<file path="config.mk">
export PLATFORM = asap7
export DESIGN_NAME = program_loader_flat
export DESIGN_NICKNAME = d
export VERILOG_FILES = /design/src/rtl/loader_pkg.sv /design/src/rtl/program_loader_if.sv /design/src/rtl/loader_release_timer.sv /design/src/rtl/program_loader.sv /design/src/flat_wrapper.sv
export SDC_FILE = /design/constraint.sdc
export NUM_CORES = 1
export LEC_CHECK = 0
export BUFFER_PORTS_ARGS = -buffer_cell BUFx2_ASAP7_75t_R
export CORE_MARGIN = 1.5
export CORE_UTILIZATION = 44
export CORNER = WC
export CTS_CLUSTER_DIAMETER = 5
export CTS_CLUSTER_SIZE = 8
export DETAILED_ROUTE_END_ITERATION = 12
export PLACE_DENSITY = 0.75
export SLEW_MARGIN = 20
export SYNTH_ARGS = -nofsm -noshare
export SYNTH_HDL_FRONTEND = slang
export SYNTH_SLANG_ARGS = --single-unit
</file>
<file path="constraint.sdc">
# times in ps, capacitances in fF
create_clock -name clock -period 450 [get_ports clock]
set_input_delay 0 -clock clock [delete_from_list [all_inputs] [get_ports clock]]
set_output_delay 0 -clock clock [all_outputs]
set_load 10 [all_outputs]
</file>
<file path="src/rtl/loader_pkg.sv">
// rtl/loader_pkg.sv - loader state encoding and IMEM depth helper
package loader_pkg;

  typedef enum logic [2:0] {
    ST_IDLE    = 3'd0,
    ST_LOAD    = 3'd1,
    ST_CHECK   = 3'd2,
    ST_RELEASE = 3'd3,
    ST_RUN     = 3'd4,
    ST_ERROR   = 3'd5
  } loader_state_e;

  function automatic int unsigned depth_of(input int unsigned addr_w);
    return 32'd1 << addr_w;
  endfunction

endpackage

</file>
<file path="src/rtl/program_loader_if.sv">
// rtl/program_loader_if.sv - program word stream in, IMEM write port out
interface program_loader_if #(
  parameter int ADDR_W = 10
);
  logic              s_valid;
  logic              s_ready;
  logic [31:0]       s_data;
  logic              s_last;
  logic              imem_we;
  logic [ADDR_W-1:0] imem_addr;
  logic [31:0]       imem_wdata;

  modport master (
    output s_valid, s_data, s_last,
    input  s_ready, imem_we, imem_addr, imem_wdata
  );

  modport slave (
    input  s_valid, s_data, s_last,
    output s_ready, imem_we, imem_addr, imem_wdata
  );
endinterface

</file>
<file path="src/rtl/loader_release_timer.sv">
// rtl/loader_release_timer.sv - load/count-down timer holding the core in reset
module loader_release_timer #(
  parameter int CYCLES = 4
) (
  input  logic clock,
  input  logic reset,
  input  logic load,
  input  logic enable,
  output logic done
);
  localparam int CW = (CYCLES > 1) ? $clog2(CYCLES) : 1;
  localparam logic [CW-1:0] START = CW'(CYCLES - 1);

  logic [CW-1:0] count_q, count_d;

  // Loading CYCLES-1 makes done visible on the CYCLES-th enabled cycle.
  always_comb begin
    count_d = count_q;
    if (load) begin
      count_d = START;
    end else if (enable && count_q != '0) begin
      count_d = count_q - 1'b1;
    end
  end

  always_ff @(posedge clock) begin
    if (!reset) begin
      count_q <= '0;
    end else begin
      count_q <= count_d;
    end
  end

  assign done = (count_q == '0);
endmodule

</file>
<file path="src/rtl/program_loader.sv">
// rtl/program_loader.sv - streams a program image into IMEM, then releases the core
// Optional trailing XOR checksum word: PROGRAM_LOADER_CHECKSUM_EN.
module program_loader
  import loader_pkg::*;
#(
  parameter int ADDR_W         = 10,
  parameter int RELEASE_CYCLES = 4
) (
  input  logic              clock,
  input  logic              reset,
  input  logic              load_start,
  program_loader_if.slave   bus,
  output logic              core_reset,
  output logic              load_done,
  output logic              load_error,
  output logic [ADDR_W:0]   word_count
);
  localparam int unsigned DEPTH = depth_of(ADDR_W);
  localparam logic [ADDR_W:0] DEPTH_CNT = DEPTH[ADDR_W:0];

  loader_state_e     state_q, state_d;
  logic [ADDR_W:0]   word_count_q, word_count_d;
  logic              imem_we_q, imem_we_d;
  logic [ADDR_W-1:0] imem_addr_q, imem_addr_d;
  logic [31:0]       imem_wdata_q, imem_wdata_d;
  logic              timer_load;
  logic              timer_done;
  logic              xfer;
`ifdef PROGRAM_LOADER_CHECKSUM_EN
  logic [31:0]       csum_q, csum_d;
`endif

  assign bus.s_ready = (state_q == ST_LOAD) || (state_q == ST_CHECK);
  assign xfer        = bus.s_valid && bus.s_ready;

  always_comb begin
    state_d      = state_q;
    word_count_d = word_count_q;
    imem_we_d    = 1'b0;
    imem_addr_d  = imem_addr_q;
    imem_wdata_d = imem_wdata_q;
    timer_load   = 1'b0;
`ifdef PROGRAM_LOADER_CHECKSUM_EN
    csum_d       = csum_q;
`endif
    unique case (state_q)
      ST_IDLE, ST_RUN, ST_ERROR: begin
        if (load_start) begin
          state_d      = ST_LOAD;
          word_count_d = '0;
`ifdef PROGRAM_LOADER_CHECKSUM_EN
          csum_d       = '0;
`endif
        end
      end
      ST_LOAD: begin
        if (xfer) begin
          // A full image leaves no room: any further word is an overrun.
          if (word_count_q == DEPTH_CNT) begin
            state_d = ST_ERROR;
          end else begin
            imem_we_d    = 1'b1;
            imem_addr_d  = word_count_q[ADDR_W-1:0];
            imem_wdata_d = bus.s_data;
            word_count_d = word_count_q + 1'b1;
`ifdef PROGRAM_LOADER_CHECKSUM_EN
            csum_d       = csum_q ^ bus.s_data;
            if (bus.s_last) begin
              state_d = ST_CHECK;
            end
`else
            if (bus.s_last) begin
              state_d    = ST_RELEASE;
              timer_load = 1'b1;
            end
`endif
          end
        end
      end
`ifdef PROGRAM_LOADER_CHECKSUM_EN
      ST_CHECK: begin
        if (xfer) begin
          if (bus.s_data == csum_q) begin
            state_d    = ST_RELEASE;
            timer_load = 1'b1;
          end else begin
            state_d = ST_ERROR;
          end
        end
      end
`endif
      ST_RELEASE: begin
        if (timer_done) begin
          state_d = ST_RUN;
        end
      end
      default: begin
        state_d = ST_IDLE;
      end
    endcase
  end

  always_ff @(posedge clock) begin
    if (!reset) begin
      state_q      <= ST_IDLE;
      word_count_q <= '0;
      imem_we_q    <= 1'b0;
      imem_addr_q  <= '0;
      imem_wdata_q <= '0;
`ifdef PROGRAM_LOADER_CHECKSUM_EN
      csum_q       <= '0;
`endif
    end else begin
      state_q      <= state_d;
      word_count_q <= word_count_d;
      imem_we_q    <= imem_we_d;
      imem_addr_q  <= imem_addr_d;
      imem_wdata_q <= imem_wdata_d;
`ifdef PROGRAM_LOADER_CHECKSUM_EN
      csum_q       <= csum_d;
`endif
    end
  end

  loader_release_timer #(
    .CYCLES (RELEASE_CYCLES)
  ) u_release_timer (
    .clock  (clock),
    .reset  (reset),
    .load   (timer_load),
    .enable (state_q == ST_RELEASE),
    .done   (timer_done)
  );

  assign bus.imem_we    = imem_we_q;
  assign bus.imem_addr  = imem_addr_q;
  assign bus.imem_wdata = imem_wdata_q;
  assign core_reset     = (state_q != ST_RUN);
  assign load_done      = (state_q == ST_RUN);
  assign load_error     = (state_q == ST_ERROR);
  assign word_count     = word_count_q;
endmodule
</file>
<file path="src/flat_wrapper.sv">
// flat-port wrapper written by rule: the top's interface ports become plain ports
module program_loader_flat import loader_pkg::*;
#(
  parameter int ADDR_W         = 10,
  parameter int RELEASE_CYCLES = 4
)
  (clock, reset, load_start, core_reset, load_done, load_error, word_count, bus_s_valid, bus_s_data, bus_s_last, bus_s_ready, bus_imem_we, bus_imem_addr, bus_imem_wdata);
  program_loader_if #(.ADDR_W(ADDR_W)) bus_i ();
  input  logic clock;
  input  logic reset;
  input  logic load_start;
  output logic core_reset;
  output logic load_done;
  output logic load_error;
  output logic [ADDR_W:0] word_count;
  input wire logic [$bits(bus_i.s_valid)-1:0] bus_s_valid;
  input wire logic [$bits(bus_i.s_data)-1:0] bus_s_data;
  input wire logic [$bits(bus_i.s_last)-1:0] bus_s_last;
  output wire logic [$bits(bus_i.s_ready)-1:0] bus_s_ready;
  output wire logic [$bits(bus_i.imem_we)-1:0] bus_imem_we;
  output wire logic [$bits(bus_i.imem_addr)-1:0] bus_imem_addr;
  output wire logic [$bits(bus_i.imem_wdata)-1:0] bus_imem_wdata;
  assign bus_i.s_valid = bus_s_valid;
  assign bus_i.s_data = bus_s_data;
  assign bus_i.s_last = bus_s_last;
  assign bus_s_ready = bus_i.s_ready;
  assign bus_imem_we = bus_i.imem_we;
  assign bus_imem_addr = bus_i.imem_addr;
  assign bus_imem_wdata = bus_i.imem_wdata;
  program_loader #(.ADDR_W(ADDR_W), .RELEASE_CYCLES(RELEASE_CYCLES)) u_core (.clock(clock), .reset(reset), .load_start(load_start), .bus(bus_i), .core_reset(core_reset), .load_done(load_done), .load_error(load_error), .word_count(word_count));
endmodule
</file>
**Word level (Yosys, flattened, before mapping)**

Cells that the tools add are included.

- Flip-flop bits (word level): 59
- Bits in latches: 0
- Bits in writable memories: 0
- Memory bits (read-only): 0
- Input port bits: 37
- Output and inout bits: 58
- Word-level logic and storage cells: 51
- Memories kept: 0

- Add/sub/neg operators: 2
- Multiply operators: 0
- Div/mod/pow operators: 0
- Order comparisons: 0
- Equal/unequal tests: 12
- Shifts and indexed selects: 0
- Muxes and demuxes: 17
- Bitwise logic cells: 1
- Reductions and logical operators: 13

Operators by type and width:

| cell | count |
|---|---|
| 11-bit 2-to-1 mux | 3 |
| 11-bit one-hot mux with 2 select lines | 1 |
| 3-bit 2-to-1 mux | 5 |
| 11-bit by 1-bit adder with 11-bit output, second input constant | 1 |
| 11-bit == test, second input constant | 1 |
| 3-bit one-hot mux with 3 select lines | 1 |
| 4-bit AND reduction | 2 |
| 3-bit by 2-bit == test with 1-bit output, second input constant | 2 |
| 3-bit == test, second input constant | 2 |
| 3-bit inequality test, second input constant | 2 |
| 3-bit AND reduction | 2 |
| 2-bit nonzero test | 3 |
| 1-bit 2-to-1 mux | 5 |
| 2-bit 2-to-1 mux | 2 |
| 2-bit by 1-bit inequality test with 1-bit output, second input constant | 2 |
| 2-bit inequality test, second input constant | 2 |
| 3-bit by 1-bit == test with 1-bit output, second input constant | 1 |
| 3-bit logical NOT | 1 |
| 3-bit OR reduction | 1 |
| 1-bit logical AND | 2 |
| 2-bit logical NOT | 1 |
| 2-bit by 1-bit subtractor with 2-bit output, second input constant | 1 |
| 1-bit logical OR | 1 |
| 1-bit inverter | 1 |

**Logic depth before layout (Yosys ltp)**

Gate-level depths: netlist of run 1.

- Depth after elaboration: 6
- Depth in mapped cells: 7

**Modules after synthesis**

Synthesis of run 1 repeated with hierarchy kept, for this count alone.

- Cell total of the unflattened synthesis: 364
- Area total of the unflattened synthesis: 45.388 µm²

By module, submodules not included:

| module | times used | cells each | area each (µm²) |
|---|---|---|---|
| program_loader | 1 | 354 | 44.090 |
| loader_release_timer | 1 | 10 | 1.298 |

**Worst setup path before layout of run 1**

No wires, ideal clock.

- Path type: register to register
- From: reg u_core.word_count_q[10], in the netlist u_core.word_count[10]
- To: reg u_core.imem_addr_q[0], in the netlist u_core.bus.imem_addr[0]
- Setup time: 26.9 ps
- Arrival: 442.7 ps
- Data required time: 423.1 ps
- Slack: -19.6 ps
- Cell stages (with the launch flop): 8
- Period minus slack after synthesis: 469.6 ps
- Cells stage by stage: DFFHQNx1 -> INVx1 -> AND5x2 -> NOR2x2 -> NAND2x2 -> BUFx3 -> OA211x2 -> BUFx6f

- Cells in the longest elaborated chain, start to end: 3

RTL lines:

| what | line | source |
|---|---|---|
| start: declaration | program_loader.sv:22 | `logic [ADDR_W:0] word_count_q, word_count_d;` |
| start signal: assignment | program_loader.sv:115 | `word_count_q <= word_count_d;` |
| 11-bit == test | program_loader.sv:59 | `if (word_count_q == DEPTH_CNT) begin` |
| 1-bit inverter (no line) | n/a |  |
| 3-bit AND reduction (no line) | n/a |  |
| end signal: assignment | program_loader.sv:117 | `imem_addr_q <= imem_addr_d;` |
| end: declaration | program_loader.sv:24 | `logic [ADDR_W-1:0] imem_addr_q, imem_addr_d;` |

No other way between the ends.
A chain may end at the register's enable or synchronous reset.

**Final worst setup path of run 1**

- From: reg u_core.word_count_q[9], in the netlist u_core.word_count[9]
- To: reg u_core.imem_wdata_q[16], in the netlist u_core.bus.imem_wdata[16]

- Cells in the longest elaborated chain, start to end: 3

RTL lines:

| what | line | source |
|---|---|---|
| 11-bit == test | program_loader.sv:59 |  |
| 1-bit inverter (no line) | n/a |  |
| 3-bit AND reduction (no line) | n/a |  |
| end signal: assignment | program_loader.sv:118 | `imem_wdata_q <= imem_wdata_d;` |
| end: declaration | program_loader.sv:25 | `logic [31:0] imem_wdata_q, imem_wdata_d;` |

No other way between the ends.

==> results of run 1 <==
[Yosys cell counts (all sizes together)]
library cell  number
XNOR2              5
AND2               9
OR2                3
OA21               3
INV               63
AND4               4
OA211             50
AND3               8
OR4                1
XOR2               1
OR3                8
AOI21              2
AO21              50
DFFHQN            59
OAI21              2
BUF               66
OR5                1
NAND2              5
NOR2               4
AND5               3
[per-stage QoR]
| stage | total power [uW] | area [um2] |
|---|---|---|
| after floorplan | 271 | 44.4 |
| after global placement | 266 | 46.4 |
| after detailed placement | 267 | 46.4 |
| after CTS | 364 | 54.7 |
| after global routing | 374 | 55.7 |
| final | 364 | 55.7 |
[timing repair]
action                                  CTS  global route
resized for setup                         0             2
hold buffers                             91            13
hold endpoints to repair                 38            13
endpoints found under the setup margin    0            15
setup buffers                             0             0
[layout make-up]
class                      instances  area share
inverter                          63      0.0498
sequential                        59       0.309
timing repair buffer             209       0.277
multi-input combinational        159       0.297
clock buffer                      14      0.0270
clock inverter                     2     0.00262
tap                               72      0.0377
[kinds of logic after synthesis]
logic type / Yosys count
AOI/OAI and AO/OA: 107
xor gates and xnor gates: 6
buffers and inverters: 129
DFF: 59
and+or+nand+nor: 46
[flip-flops by register name (all words and copies together) (netlist names)]
| name | count |
|---|---|
| u_core.bus.imem_wdata | 32 |
| u_core.word_count | 11 |
| u_core.bus.imem_addr | 10 |
| u_core.state_q | 3 |
| u_core.u_release_timer.count_q | 2 |
| u_core.bus.imem_we | 1 |
[how the worst max path moves through the flow]
stage / startpoint / slack [ps] / to / depth (start not counted)
2_1_floorplan: u_core.word_count[6] / 17 / u_core.bus.imem_addr[0] / 7
3_3_place_gp: u_core.word_count[9] / 18 / u_core.bus.imem_wdata[8] / 6
3_5_place_dp: u_core.word_count[9] / 15 / u_core.bus.imem_addr[6] / 6
4_1_cts: u_core.word_count[9] / 8 / u_core.bus.imem_addr[9] / 6
5_1_grt: u_core.word_count[9] / 13 / u_core.bus.imem_wdata[14] / 6
6_report: u_core.word_count[9] / 26 / u_core.bus.imem_wdata[16] / 6
[power by group]
| part | internal [uW] | switching (uW) |
|---|---|---|
| registers | 140 | 4.04 |
| clock network | 45.2 | 44.8 |
| logic | 51.8 | 77.3 |
[layer usage]
layer / track usage / vias up
M1: - / 1418
M5: 0.0292 / 0
M6: 0 / 0
M4: 0.0277 / 59
M7: 0 / -
M3: 0.142 / 246
M2: 0.148 / 1809
[critical path: cells and delay by family (launching register included)]
| kind | cells | cell delay (ps) |
|---|---|---|
| buf+inv | 1 | 58 |
| compound gates | 2 | 95 |
| simple gates | 3 | 161 |
| flops | 1 | 99 |
==> run_results.csv, run 1 <==
group,metric,value,unit
job,drv_cap,0,
route,m2_length,352,um
route,drtAntennaViolNets,0,
synth,synth_seq_cells,59,
clocking,htree_num_levels,3,
floorplanning,fp-row-count,36,
worst_setup_path,cpMaxStageDelayCell,"DFFHQNx1",
finish,final_cell_mix,"BUFx2, INVx1, DFFHQNx1, AO21x1, OA211x2",
synth,ys_top_cells_by_area,"DFFHQNx1, BUFx6f, OA211x2, AO21x1, INVx1",
sta,setup_slack,25.9,ps
sta,fin_crit_sh,0.942,
sta,relSlewSlack,0.465,
route,drtIter0Drc,57,
finish,final_common_cell,"BUFx2",
clocking,cts_tree,"done",
power,power_density,6540,nW/um2
sta,setup_tns,0,ps
finish,register_area,17.2,um2
synth,synth_cell_type_count,25,
hold_path,hold_path_class,"primary input to flop",
route,route.detailed.drc,0,
synth,synthXorXnorAreaFrac,0.0217,
clocking,clock_latency,94,ps
floorplanning,start_util,0.457,
grt,grt_max_degree,51,
placement,numPortBuffers,94,
grt,grt_pass1_wl,1540,um
placement,routabilityCongestion,0.545,
synth,ys_seq_area_frac,0.388,
floorplanning,core_area,97.1,um2
sta,whs,21.8,ps
synth,synth_compound_area_frac,0.247,
hold_path,holdPathStages,6,
synth,synth_area_leader_cell,"DFFHQNx1",
finish,syn2layout_area_growth,25.4,%
worst_setup_path,cp_max_fo,25,
placement,dpl.cell_count,458,
worst_setup_path,required,537,ps
clocking,root_buffer,"BUFx2",
sta,maxSlewViolCount,0,
route,drtPass1Iterations,4,
finish,multi_input_area,16.5,um2
clocking,cts_buffers,9,
route,m4_length,109,um
worst_setup_path,r2r.worst_path.cells,6,
status,status,"completed",
synth,netlist.area_leader.share,0.388,
sta,tightest_slew,171,ps
placement,dp_hpwl,662,um
sta,rsz0062_at_grt,"false",
synth,synth_nets,384,
route,drt-total-wl,1010,um
power,p_leak,0.751,uW
synth,synthCells,347,
route,dr_wl_m3,492,um
worst_setup_path,crit_chain,"AND4x1 > AND5x2 > NOR2x2 > BUFx3 > AO21x1 > OA211x2",
synth,ys_warn_count,1,
synth,synthSimpleGateAreaFrac,0.103,
worst_setup_path,worstReg2RegStart,"u_core.word_count[9]",
worst_setup_path,critPathMaxStageDelay,99,ps
route,top_layer,"M5",
floorplanning,die-area,170,um2
route,route.vias.total,3532,
route,via_per_inst,6.11,
finish,fin_util,0.573,
finish,final_cells,578,
hold_path,hold_path_startpoint,"bus_s_last",
worst_setup_path,r2r-end,"u_core.bus.imem_wdata[16]",
finish,diodes,0,
synth,yosys.area_share.adder,0,
clocking,clk_transition_reported_paths,47,ps
hold_path,hold_end,"u_core.state_q[2]",
placement,post-place-ws,14.8,ps
route,wl_per_cell,1.74,um
worst_setup_path,crit_arrival,511,ps
sta,setup_viol,0,
worst_setup_path,crit_path_end_kind,"flop",
clocking,cts.sinks,59,
finish,nets,538,
sta,min_period,424,ps
sta,final_hold_viol_count,0,
synth,syn_area,44.4,um2
worst_setup_path,cp-start-kind,"flop",
power,peakVddDrop,0.00278,V
finish,layout-drive-gt1-share,0.595,
floorplanning,ioPinCount,95,
floorplanning,die_w,13.0,um
grt,grt.total_usage,0.0711,
synth,synth_comb_area_leader,"compound AO/OA/AOI/OAI gates",
clocking,clockBufferDepth,2,
worst_setup_path,crit_type,"flop to flop",
sta,clock.fmax,2360,MHz
floorplanning,die_h,13.0,um
sta,fin_worst_skew,9.25,ps
finish,fillerInstances,467,
grt,grt_pass1_vias,3382,
synth,synth_area_per_cell,0.128,um2
grt,grt_overflow,0,
worst_setup_path,rrSetupSlack,26,ps
Note: power is estimated with default switching activity, not from simulation.
==> run 2: changes to the inputs <==
BUFFER_PORTS_ARGS = -buffer_cell BUFx3_ASAP7_75t_R   (was -buffer_cell BUFx2_ASAP7_75t_R)
SKIP_LAST_GASP = 1   (was default)
==> run_results.csv, run 2 (synthesized netlist as in run 1, its figures left out) <==
group,metric,value,unit
sta,setup_slack,18.5,ps
finish,final_common_cell,"BUFx2",
worst_setup_path,worstReg2RegStart,"u_core.word_count[9]",
hold_path,hold_path_class,"primary input to flop",
sta,setup_viol,0,
finish,nets,540,
finish,fillerInstances,502,
power,peakVddDrop,0.00253,V
worst_setup_path,crit_buf_inv,2,
worst_setup_path,cp_max_fo,18,
placement,dp_hpwl,659,um
hold_path,hold_path_startpoint,"bus_s_valid",
finish,diodes,0,
finish,syn2layout_area_growth,28.3,%
finish,fin_util,0.586,
job,drv_cap,0,
finish,largest_reg_flops,32,
clocking,clk_transition_reported_paths,51,ps
clocking,htree_num_levels,3,
route,drt-total-wl,1040,um
clocking,ctsResizeCount,0,
route,route.vias.total,3506,
worst_setup_path,cp_top_family,"simple AND/OR/NAND/NOR gates",
sta,maxSlewViolCount,0,
finish,final_cells,580,
worst_setup_path,critPathMaxStageDelay,99,ps
worst_setup_path,crit_path_end_kind,"flop",
floorplanning,core_area,97.1,um2
worst_setup_path,crit_chain,"AND4x1 > AND5x2 > NOR2x2 > BUFx2 > AND4x1 > BUFx2 > AO21x1",
sta,clock.fmax,2320,MHz
grt,grt.total_usage,0.0743,
power,p_leak,0.819,uW
floorplanning,die-area,170,um2
sta,setup_tns,0,ps
worst_setup_path,cpMaxStageDelayCell,"DFFHQNx1",
route,drtAntennaViolNets,0,
route,route.detailed.drc,0,
status,status,"completed",
floorplanning,fp-row-count,36,
sta,min_period,432,ps
clocking,root_buffer,"BUFx2",
route,drtIter0Drc,67,
placement,post-place-ws,28.5,ps
grt,grt_overflow,0,
route,via_per_inst,6.04,
floorplanning,start_util,0.457,
clocking,cts.sinks,59,
sta,fin_crit_sh,0.959,
worst_setup_path,cp-start-kind,"flop",
clocking,clock_latency,94,ps
sta,tightest_slew,143,ps
placement,routabilityCongestion,0.538,
sta,rsz0062_at_grt,"false",
placement,dpl.cell_count,457,
finish,final_area,56.9,um2
worst_setup_path,crit_path_start,"u_core.word_count[9]",
sta,fin_worst_skew,8.85,ps
sta,final_hold_viol_count,0,
worst_setup_path,crit_type,"flop to flop",
power,power_density,6320,nW/um2
grt,grt_pass1_vias,3437,
grt,grt_pass1_wl,1600,um
worst_setup_path,required,541,ps
clocking,clockBufferDepth,2,
placement,dpl_cell_area,47.7,um2
clocking,cts_tree,"done",
sta,relSlewSlack,0.552,
floorplanning,ioPinCount,95,
placement,numPortBuffers,94,
finish,layout-drive-gt1-share,0.596,
worst_setup_path,crit_arrival,522,ps
grt,grt_max_degree,28,
clocking,cts_buffers,9,
finish,final_cell_mix,"BUFx2, BUFx3, INVx1, DFFHQNx1",
route,drtPass1Iterations,4,
floorplanning,die_h,13.0,um
floorplanning,die_w,13.0,um
worst_setup_path,rrSetupSlack,18,ps
route,wl_per_cell,1.80,um
==> run 2: stage by stage <==
step                      hold WS (ps)  total power [uW]
after floorplan                   32.9               271
after global placement            53.8               272
after detailed placement          54.0               273
after CTS                      0.00754               359
after global routing              13.7               370
final                             16.9               360
==> run 2: worst paths after layout <==
check	cells past startpoint	endpoint
worst min-delay path	4	u_core.bus.imem_we
worst min register to register	2	u_core.u_release_timer.count_q[0]
worst max-delay path	7	u_core.u_release_timer.count_q[1]
worst max register to register	7	u_core.u_release_timer.count_q[1]
==> run 2: cell type report <==
type                    instances  area, um2  share of cell area
inverters                      63       2.77              0.0487
repair buffers                211       16.9               0.297
well taps                      72       2.10              0.0369
flip-flops and latches         59       17.2               0.302
clock inverters                 3      0.219             0.00384
clock buffers                  13       1.21              0.0213
multi-input cells             159       16.5               0.290
==> run 2: timing repair <==
item,CTS,global route
hold endpoints to repair,50,8
setup buffers,0,2
hold buffers,97,8
setup endpoints to repair,0,2
==> run 2: routing by layer <==
layer  vias up  wire length (um)  global-route usage
M1        1422                 -                   -
M2        1794               377               0.152
M3         230               504               0.151
M4          60                98              0.0235
M5           0                63              0.0365
M6           0                 0                   0
M7           -                 0                   0
==> run 2: worst min-delay path: stages <==
cell	delay [ps]
BUFx2	24
BUFx3	45
BUFx2	43
AND3x1	23
==> run 2: report_power, final <==
| part | total [uW] | leakage, uW | switching, uW | internal, uW |
|---|---|---|---|---|
| combinational | 136 | 0.642 | 78.4 | 57.1 |
| clock | 79.6 | 0.0216 | 45.0 | 34.5 |
| sequential | 144 | 0.155 | 3.95 | 140 |
| total | 360 | 0.819 | 127 | 231 |
